File: src/rtl/chroni_cpu_reader_if.sv
// CPU-side bus bundle for chroni_cpu_reader: address, read/write strobes,
// snooped write data and the read response.
interface chroni_cpu_reader_if;
   logic [15:0] cpu_addr;
   logic        cpu_rd_en;
   logic        cpu_wr_en;
   logic [7:0]  cpu_wr_data;
   logic [7:0]  cpu_rd_data;
   logic        cpu_rd_valid;
   logic        cpu_busy;

   modport master (
      output cpu_addr, cpu_rd_en, cpu_wr_en, cpu_wr_data,
      input  cpu_rd_data, cpu_rd_valid, cpu_busy
   );

   modport slave (
      input  cpu_addr, cpu_rd_en, cpu_wr_en, cpu_wr_data,
      output cpu_rd_data, cpu_rd_valid, cpu_busy
   );
endinterface

File: src/rtl/chroni_cpu_reader.sv
// CPU read responder for the chroni register window (0x9000-0x900F) and VRAM window (0xA000-0xDFFF).
// Palette readback (index/low/high sequencing) is built only when CHRONI_PAL_READBACK_EN is defined.
module chroni_cpu_reader #(
   parameter int VRAM_LATENCY = 2,
   parameter int PAL_LATENCY  = 2
) (
   input  logic                      sys_clk,
   input  logic                      reset_n,
   chroni_cpu_reader_if.slave        cpu,
   input  logic [2:0]                vram_page,
   output logic                      vram_rd_en,
   output logic [16:0]               vram_rd_addr,
   input  logic [7:0]                vram_rd_data,
   output logic [7:0]                pal_rd_addr,
   input  logic [15:0]               pal_rd_data,
   input  logic [1:0]                vga_mode,
   input  logic                      in_vblank,
   input  logic [9:0]                scanline
);

   typedef enum logic [1:0] {IDLE, VRAM_WAIT, PAL_WAIT, RESP} state_t;

   state_t     state, next_state;
   logic [7:0] wait_cnt;
   logic [7:0] rd_data;
   logic [7:0] reg_byte;
   logic [7:0] idx_byte;
   logic [7:0] hi_byte;
   logic [1:0] scan_hi;
   logic [3:0] offset;
   logic       reg_cs, vram_cs, accept, vram_done, pal_done, pal_lo_read;

   assign reg_cs    = (cpu.cpu_addr[15:4] == 12'h900);
   assign vram_cs   = (cpu.cpu_addr[15:13] == 3'b101) || (cpu.cpu_addr[15:13] == 3'b110);
   assign offset    = cpu.cpu_addr[3:0];
   // A simultaneous write wins: the read in that cycle is dropped.
   assign accept    = (state == IDLE) && cpu.cpu_rd_en && !cpu.cpu_wr_en;
   assign vram_done = (state == VRAM_WAIT) && (wait_cnt == 8'(VRAM_LATENCY));
   assign pal_done  = (state == PAL_WAIT) && (wait_cnt == 8'(PAL_LATENCY));

   assign cpu.cpu_rd_data  = rd_data;
   assign cpu.cpu_rd_valid = (state == RESP);
   assign cpu.cpu_busy     = (state == VRAM_WAIT) || (state == PAL_WAIT);

   always_ff @(posedge sys_clk) begin
      if (!reset_n) state <= IDLE;
      else          state <= next_state;
   end

   always_comb begin
      next_state = state;
      case (state)
         IDLE: begin
            if (accept) begin
               if (vram_cs)          next_state = VRAM_WAIT;
               else if (pal_lo_read) next_state = PAL_WAIT;
               else                  next_state = RESP;
            end
         end
         VRAM_WAIT: if (vram_done) next_state = RESP;
         PAL_WAIT:  if (pal_done)  next_state = RESP;
         RESP:      next_state = IDLE;
         default:   next_state = IDLE;
      endcase
   end

   always_comb begin
      reg_byte = 8'hFF;
      if (reg_cs) begin
         case (offset)
            4'd0:    reg_byte = {in_vblank, 5'b0, vga_mode};
            4'd1:    reg_byte = scanline[7:0];
            4'd2:    reg_byte = {6'b0, scan_hi};
            4'd4:    reg_byte = idx_byte;
            4'd5:    reg_byte = hi_byte;
            4'd6:    reg_byte = {5'b0, vram_page};
            default: reg_byte = 8'h00;
         endcase
      end
   end

   // The wait counter restarts on every accept, so it reads 0 in the first wait cycle.
   always_ff @(posedge sys_clk) begin
      if (!reset_n) begin
         rd_data      <= 8'h00;
         vram_rd_en   <= 1'b0;
         vram_rd_addr <= 17'd0;
         scan_hi      <= 2'b00;
         wait_cnt     <= 8'd0;
      end else begin
         vram_rd_en <= 1'b0;
         wait_cnt   <= wait_cnt + 8'd1;
         if (accept) begin
            wait_cnt <= 8'd0;
            if (vram_cs) begin
               vram_rd_en   <= 1'b1;
               vram_rd_addr <= {vram_page, ~cpu.cpu_addr[13], cpu.cpu_addr[12:0]};
            end else if (!pal_lo_read) begin
               rd_data <= reg_byte;
            end
            if (reg_cs && offset == 4'd1) scan_hi <= scanline[9:8];
         end
         if (vram_done) rd_data <= vram_rd_data;
         if (pal_done)  rd_data <= pal_rd_data[7:0];
      end
   end

`ifdef CHRONI_PAL_READBACK_EN
   logic [7:0] pal_idx;
   logic [7:0] pal_hi;
   logic       phase_hi, wr_pending, wr_idx, pal_hi_read;

   assign wr_idx      = cpu.cpu_wr_en && reg_cs && (offset == 4'd4);
   assign pal_lo_read = reg_cs && (offset == 4'd5) && !phase_hi;
   assign pal_hi_read = reg_cs && (offset == 4'd5) && phase_hi;
   assign idx_byte    = pal_idx;
   assign hi_byte     = phase_hi ? pal_hi : 8'h00;

   // An index write during PAL_WAIT lets the fetch finish, but the phase must end up LO.
   always_ff @(posedge sys_clk) begin
      if (!reset_n) begin
         pal_idx     <= 8'd0;
         pal_hi      <= 8'd0;
         phase_hi    <= 1'b0;
         wr_pending  <= 1'b0;
         pal_rd_addr <= 8'd0;
      end else begin
         if (accept && pal_lo_read) begin
            pal_rd_addr <= pal_idx;
            wr_pending  <= 1'b0;
         end
         if (accept && pal_hi_read) begin
            pal_idx  <= pal_idx + 8'd1;
            phase_hi <= 1'b0;
         end
         if (pal_done) begin
            pal_hi   <= pal_rd_data[15:8];
            phase_hi <= !wr_pending;
         end
         if (wr_idx) begin
            pal_idx    <= cpu.cpu_wr_data;
            phase_hi   <= 1'b0;
            wr_pending <= (state == PAL_WAIT);
         end
      end
   end
`else
   logic unused_pal;

   assign unused_pal  = ^{pal_rd_data[15:8], cpu.cpu_wr_data};
   assign pal_lo_read = 1'b0;
   assign idx_byte    = 8'h00;
   assign hi_byte     = 8'h00;
   assign pal_rd_addr = 8'd0;
`endif

endmodule

File: src/flat_wrapper.sv
// flat-port wrapper written by rule: the top's interface ports become plain ports
module chroni_cpu_reader_flat 
#(
   parameter int VRAM_LATENCY = 2,
   parameter int PAL_LATENCY  = 2
)
  (sys_clk, reset_n, vram_page, vram_rd_en, vram_rd_addr, vram_rd_data, pal_rd_addr, pal_rd_data, vga_mode, in_vblank, scanline, cpu_cpu_addr, cpu_cpu_rd_en, cpu_cpu_wr_en, cpu_cpu_wr_data, cpu_cpu_rd_data, cpu_cpu_rd_valid, cpu_cpu_busy);
  chroni_cpu_reader_if cpu_i ();
  input  logic sys_clk;
  input  logic reset_n;
  input  logic [2:0] vram_page;
  output logic vram_rd_en;
  output logic [16:0] vram_rd_addr;
  input  logic [7:0] vram_rd_data;
  output logic [7:0] pal_rd_addr;
  input  logic [15:0] pal_rd_data;
  input  logic [1:0] vga_mode;
  input  logic in_vblank;
  input  logic [9:0] scanline;
  input wire logic [$bits(cpu_i.cpu_addr)-1:0] cpu_cpu_addr;
  input wire logic [$bits(cpu_i.cpu_rd_en)-1:0] cpu_cpu_rd_en;
  input wire logic [$bits(cpu_i.cpu_wr_en)-1:0] cpu_cpu_wr_en;
  input wire logic [$bits(cpu_i.cpu_wr_data)-1:0] cpu_cpu_wr_data;
  output wire logic [$bits(cpu_i.cpu_rd_data)-1:0] cpu_cpu_rd_data;
  output wire logic [$bits(cpu_i.cpu_rd_valid)-1:0] cpu_cpu_rd_valid;
  output wire logic [$bits(cpu_i.cpu_busy)-1:0] cpu_cpu_busy;
  assign cpu_i.cpu_addr = cpu_cpu_addr;
  assign cpu_i.cpu_rd_en = cpu_cpu_rd_en;
  assign cpu_i.cpu_wr_en = cpu_cpu_wr_en;
  assign cpu_i.cpu_wr_data = cpu_cpu_wr_data;
  assign cpu_cpu_rd_data = cpu_i.cpu_rd_data;
  assign cpu_cpu_rd_valid = cpu_i.cpu_rd_valid;
  assign cpu_cpu_busy = cpu_i.cpu_busy;
  chroni_cpu_reader #(.VRAM_LATENCY(VRAM_LATENCY), .PAL_LATENCY(PAL_LATENCY)) u_core (.sys_clk(sys_clk), .reset_n(reset_n), .cpu(cpu_i), .vram_page(vram_page), .vram_rd_en(vram_rd_en), .vram_rd_addr(vram_rd_addr), .vram_rd_data(vram_rd_data), .pal_rd_addr(pal_rd_addr), .pal_rd_data(pal_rd_data), .vga_mode(vga_mode), .in_vblank(in_vblank), .scanline(scanline));
endmodule
File: config.mk
export PLATFORM = ihp-sg13g2
export DESIGN_NAME = chroni_cpu_reader_flat
export DESIGN_NICKNAME = d
export VERILOG_FILES = /design/src/rtl/chroni_cpu_reader_if.sv /design/src/rtl/chroni_cpu_reader.sv /design/src/flat_wrapper.sv
export SDC_FILE = /design/constraint.sdc
export NUM_CORES = 1
export LEC_CHECK = 0
export BUFFER_PORTS_ARGS = -buffer_cell sg13g2_buf_1
export CAP_MARGIN = 20
export CORE_UTILIZATION = 45
export DETAILED_ROUTE_END_ITERATION = 12
export PLACE_DENSITY = 0.84
export SETUP_SLACK_MARGIN = 0.05
export SYNTH_ARGS = -nofsm -noshare
export SYNTH_HDL_FRONTEND = slang
export SYNTH_SLANG_ARGS = --single-unit
File: constraint.sdc
create_clock -name sys_clk -period 2.66 [get_ports sys_clk]
set_clock_uncertainty 0.1 [all_clocks]
set_input_delay 0.399 -clock sys_clk [delete_from_list [all_inputs] [get_ports sys_clk]]
set_output_delay 0.399 -clock sys_clk [all_outputs]
set_load 0.02 [all_outputs]
# After elaboration in Yosys (flattened, before gate mapping)
# Cells that the tools add are included.
# totals
out_inout_bits,36
regBits,38
inputBits,68
elab_cells,52
# classes
mux,12
eq_ne,14
n_addsub,1
n_reduce_logical,17
bitwise_logic,2
# ops
cell,count
8-bit two-way mux,5
8-bit case mux with 4 select lines,1
12-bit equality test (second input constant),1
8-bit by 1-bit adder with 8-bit output (second input constant),1
8-bit by 2-bit equality test with 1-bit output (second input constant),1
2-bit two-way mux,4
2-bit case mux with 4 select lines,1
2-bit AND reduction,4
3-bit equality test (second input constant),2
2-bit by 1-bit != test with 1-bit output (second input constant),3
1-bit logical AND,5
2-bit equality test (second input constant),2
4-bit by 1-bit equality test with 1-bit output (second input constant),1
4-bit by 2-bit equality test with 1-bit output (second input constant),1
4-bit by 3-bit equality test with 1-bit output (second input constant),1
4-bit zero test,1
3-bit != test (second input constant),1
3-bit AND reduction,1
3-bit nonzero test,1
2-bit by 1-bit equality test with 1-bit output (second input constant),1
2-bit zero test,1
1-bit logical OR,2
1-bit NOT,2
2-bit OR reduction,1
other kinds (2),2

# Depth between registers and ports, before layout
# logic_depth
ltp_word,7
mapped_depth,8
depth_no_buf,5

# Worst setup path before layout
# OpenSTA, ideal clock, no wires.
# synth_path
path_type,input port to flip-flop
from,input port cpu_cpu_addr[4]
to,register u_core.scan_hi[0]
path_stages,5
slack_ps,1299
arrival_time_ps,1144
setup_ps,117
required_ps,2443
path_buffers,0
cell_sequence,or4_1 -> nor4_2 -> nand4_1 -> mux2_1 -> and2_1
# synth_between
elab_chain_cells,3
# synth_lines
item,line,source
start: declaration,flat_wrapper.sv:20,input wire logic [$bits(cpu_i.cpu_addr)-1:0] cpu_cpu_addr;
12-bit equality test,chroni_cpu_reader.sv:33,assign reg_cs = (cpu.cpu_addr[15:4] == 12'h900);
1-bit logical AND,chroni_cpu_reader.sv:101,if (reg_cs && offset == 4'd1) scan_hi <= scanline[9:8];
2-bit AND reduction (no line),n/a,
end signal: assignment,chroni_cpu_reader.sv:101,
end: declaration,chroni_cpu_reader.sv:29,logic [1:0] scan_hi;
# Every way passes these cells.
# A chain may end at the register's enable or synchronous reset.

# Worst setup path after layout
# layout_path
from,register u_core.state[0]
to,"register u_core.rd_data[0], in the netlist u_core.cpu.cpu_rd_data[0]"
# layout_between
elab_chain_cells,5
word_cells_on_any_way,12
cone_classes,eq/ne (3); mux (2); reduce/logical (7)
# layout_lines
item,line,source
start: declaration,chroni_cpu_reader.sv:23,"state_t state, next_state;"
start signal: assignment,chroni_cpu_reader.sv:47,else state <= next_state;
2-bit zero test,chroni_cpu_reader.sv:37,assign accept = (state == IDLE) && cpu.cpu_rd_en && !cpu.cpu_wr_en;
1-bit logical AND (2 in series),chroni_cpu_reader.sv:37,
3-bit nonzero test (no line),n/a,
2-bit AND reduction (no line),n/a,
end signal: assignment,chroni_cpu_reader.sv:99,rd_data <= reg_byte;
end signal: assignment,chroni_cpu_reader.sv:103,if (vram_done) rd_data <= vram_rd_data;
end signal: assignment,chroni_cpu_reader.sv:104,if (pal_done) rd_data <= pal_rd_data[7:0];
end: declaration,chroni_cpu_reader.sv:25,logic [7:0] rd_data;
# Several ways; a longest one is shown, not always the timed one.

==> parameters.txt <==
Parameter                              Value

Status
  Status ... finished, final reports clean

Timing
  RSZ-0062 raised after global routing ... no
  Shortest period the worst path allows ... approximately 1.8 ns
  Rel. slew slack ... 81.0%
  Final Hold Violating Endpoints ... 0
  Count of pins over their slew limit ... 0
  Measured slew at the worst slew-check pin ... between 0.4 and 0.5 ns
  Final total negative setup slack ... 0 ns
  Pins over their fanout limit ... 0
  Setup violations, final ... 0
  Highest attainable clock frequency ... 559 MHz
  Setup slack of the critical path after layout ... roughly 0.87 ns
  Fin crit share ... between 60% and 70%

Placement
  GP Congestion ... between 0.4 and 0.5
  Number of instances in the placed design ... about 340
  Post-placement setup slack ... between 0.7 and 0.8 ns
  Half-perimeter wire length of the detailed placement result ... roughly 7 mm
  Buffers on Ports ... 79

Synthesis
  Flop and latch count out of synthesis ... 38
  Main synth FF type ... sg13g2_dfrbpq_1
  Post-synthesis cell type count ... 29
  Dominant cell type by area after synthesis ... sg13g2_dfrbpq_1
  Post-synth top area share ... a little under half
  Register area share after synthesis ... between 40% and 50%
  Largest cells by area after synthesis ... sg13g2_dfrbpq_1 48%, sg13g2_mux2_1 11%, sg13g2_and2_1 6.5%
  Syn_area_per_cell ... around 17 um2
  Count of mapped cells out of synthesis ... between 200 and 250
  Synthesized area ... slightly below 0.004 mm2
  Number of warnings issued by yosys ... 1

Worst setup path
  Critical Path AT ... about 1.8 ns
  Largest stage delay, worst path ... ~0.44 ns
  Standard cell with the maximum stage delay on the critical path ... sg13g2_nand4_1
  Maximum net fanout on the critical path ... 8
  Timing startpoint of the critical path ... u_core.state[0]$_SDFFE_PN0P_
  Worst Setup EP ... u_core.cpu.cpu_rd_data[0]$_SDFFE_PN0P_
  Number of buffers and inverters on the critical path ... 0
  Critical-path cell list ... xor2_1 -> nand4_1 -> o21ai_1 -> and4_1 -> nor4_2
  Type of element capturing the critical path ... flip-flop
  Critical Path Stages ... 5
  Number of cells on the worst reg-to-reg path ... 5
  Kind of launch point of the worst setup path ... flip-flop
  Data required time at the worst endpoint ... 2.66 ns
  R2R Setup Slk ... approximately 0.87 ns
  Gate family responsible for the most delay along the worst path ... simple AND/OR/NAND/NOR gates
  Endpoint of the worst-slack reg-to-reg timing path ... u_core.cpu.cpu_rd_data[0]$_SDFFE_PN0P_
  Crit path kind ... flip-flop to flip-flop
  Worst reg2reg startpoint ... u_core.state[0]$_SDFFE_PN0P_

Global routing
  Total congestion overflow after global routing ... 0
  Largest net degree at the start of global routing ... 9
  Vias in the first global route ... about 1,900
  Global-route wire length before repair ... about 13 mm
  Total Routing Usage GR ... about 7.4%
  Initial antenna violation count ... 0

Detailed routing
  Antenna-violating nets left ... 0
  Number of detailed-route iterations in the first pass ... 4
  Initial DRC Count ... 57
  Total vias in the final route ... 1,847
  DRC viols ... 0
  Final wirelength ... roughly 8.5 mm
  Routed WL per cell ... approximately 24 um
  Via density ... roughly 5.2

Power and ir drop
  Leakage power ... around 240 nW
  Net switching power ... between 200 and 250 uW
  VDD IR-drop max ... roughly 3900 uV
  Cell-internal power ... around 980 uW
  Clk pwr share ... 21.2%
  Power per Cell Area ... approximately 250 mW/mm2
  Sequential group share of total power ... around 67%
  Switching part of the total power ... 18.9%
  Logic gate share of total power ... about an eighth

Floorplanning
  Die Width ... ~130 um
  Number of tap cells added at floorplan ... 0
  Core region area ... between 0.008 and 0.009 mm2
  Ports ... about 100
  Vertical die dimension ... 128 um
  Row Count ... 24
  Total die area ... 0.0164 mm2
  Initial core utilization ... between 40 and 50%

Job
  Maxcap violations ... 0

Layout
  Post-synthesis to final-layout area growth ... 22.8%
  Area of the multi-input gates ... 0.00181 mm2
  Diodes inserted ... 0
  Total number of nets in the final design ... 421
  # fillers ... 476
  Footprint of the flip-flops and latches ... 0.00186 mm2
  Fraction of final layout cells with drive strength greater than 1 ... about 4%
  Post-Layout Cell Count ... between 300 and 400

Clocking
  CTS root buffer ... sg13g2_buf_4
  Total CTS buffers ... 9
  Number of buffers inserted to repair setup after CTS ... 0
  Gates resized, CTS repair ... 0
  Number of sinks driven by the clock tree ... 38
  Maximum clock insertion buffer count ... 2
  Hold_buf cts ... 0
  TritonCTS clock tree ... built
  Clock transition at path regs ... 0.04 ns
  H-tree level count ... 3
  Clock latency of the later-clocked register in the worst-skew pair ... around 0.23 ns

Min path
  Instance count along the most critical hold path ... 2
  Hold Path Class ... flip-flop to flip-flop
[routing by layer]
layer | global-route usage (%) | routed length, um | vias up
Metal1 | - | - | 1012
Metal2 | 19.8 | 4720 | 798
Metal3 | 10.8 | 3590 | 37
Metal4 | 0 | 176 | 0
Metal5 | 0 | 0 | -
[power groups by stage]
stage               Clock (mW)  Sequential, mW  Combinational (mW)
global placement             0           0.823               0.138
floorplan                    0           0.831              0.0907
global route             0.285           0.816               0.159
CTS                      0.262           0.815               0.142
detailed placement           0           0.824               0.141
finish                   0.257           0.815               0.142
[cell families (layout without fill, tap and decap cells)]
group / count (synthesis) / count (layout) / share of synthesized area (%)
multiplexers: 23 / 23 / 10.7
flip-flops: 38 / 38 / 47.6
XOR/XNOR: 9 / 9 / 3.34
buffers and inverters: 24 / 103 / 5.84
other: 2 / 46 / 0.371
AO/OA/AOI/OAI: 39 / 39 / 10.0
AND/OR/NAND/NOR: 95 / 95 / 22.2
[registers in the layout (all words and copies together) (netlist names)]
signal / cells
u_core.cpu.cpu_rd_data: 8
u_core.vram_rd_addr: 17
u_core.wait_cnt: 8
u_core.state: 2
u_core.vram_rd_en: 1
u_core.scan_hi: 2
[worst min path at each step]
stage	startpoint	end	slack (ns)
floorplan	u_core.wait_cnt[0]$_SDFF_PP0_	u_core.wait_cnt[0]$_SDFF_PP0_	0.18
global placement	u_core.vram_rd_addr[13]$_SDFFE_PN0P_	u_core.vram_rd_addr[13]$_SDFFE_PN0P_	0.19
CTS	u_core.vram_rd_addr[13]$_SDFFE_PN0P_	u_core.vram_rd_addr[13]$_SDFFE_PN0P_	0.22
global route	u_core.vram_rd_addr[13]$_SDFFE_PN0P_	u_core.vram_rd_addr[13]$_SDFFE_PN0P_	0.24
detailed placement	u_core.vram_rd_addr[13]$_SDFFE_PN0P_	u_core.vram_rd_addr[13]$_SDFFE_PN0P_	0.21
finish	u_core.vram_rd_addr[13]$_SDFFE_PN0P_	u_core.vram_rd_addr[13]$_SDFFE_PN0P_	0.22
[placed cells by master (no fill, tap or decap), drive strengths merged, types with 6 or more instances in the layout]
master | synthesis | routed
and2 | 28 | 28
mux2 | 23 | 23
inv | 5 | 7
xor2 | 6 | 6
dfrbpq | 38 | 38
nand3 | 7 | 7
nand2 | 9 | 9
buf | 19 | 96
a22oi | 8 | 8
nor2b | 6 | 6
tielo | 1 | 8
a21oi | 11 | 11
tiehi | 1 | 38
o21ai | 15 | 15
nor2 | 30 | 30
[per-stage QoR]
step | util [%] | total power, mW | hold WS [ns] | cell area, um2
2_1_floorplan | - | 0.922 | 0.183 | 4230
3_3_place_gp | 55.5 | 0.961 | 0.193 | 4660
3_5_place_dp | 55.5 | 0.965 | 0.207 | 4660
4_1_cts | 57.2 | 1.22 | 0.219 | 4800
5_1_grt | 57.2 | 1.26 | 0.244 | 4800
6_report | 57.2 | 1.21 | 0.215 | 4800
[Yosys cell counts, types with 4 or more instances]
cell              n
sg13g2_nand2_1    9
sg13g2_a22oi_1    8
sg13g2_xor2_1     6
sg13g2_nand4_1    4
sg13g2_o21ai_1   15
sg13g2_nor2b_1    6
sg13g2_nor2_1    30
sg13g2_buf_1     12
sg13g2_and2_1    28
sg13g2_inv_1      5
sg13g2_mux2_1    23
sg13g2_nand3_1    7
sg13g2_dfrbpq_1  38
sg13g2_buf_4      4
sg13g2_a21oi_1   11
[worst register-to-register path, stage by stage, from the launching register on]
cell and delay (ns):
sg13g2_dfrbpq_1 0.25, sg13g2_xor2_1 0.20, sg13g2_nand4_1 0.44, sg13g2_o21ai_1 0.37, sg13g2_and4_1 0.25, sg13g2_nor4_2 0.05
[layout make-up]
cell class | count | share of cell area, %
clock inverters | 2 | 0.227
flip-flops and latches | 38 | 38.7
tie cells | 46 | 6.95
multi-input cells | 166 | 37.6
clock buffers | 9 | 2.72
inverters | 5 | 0.566
repair buffers | 87 | 13.2
No activity file was read; power rests on OpenSTA's default activity.
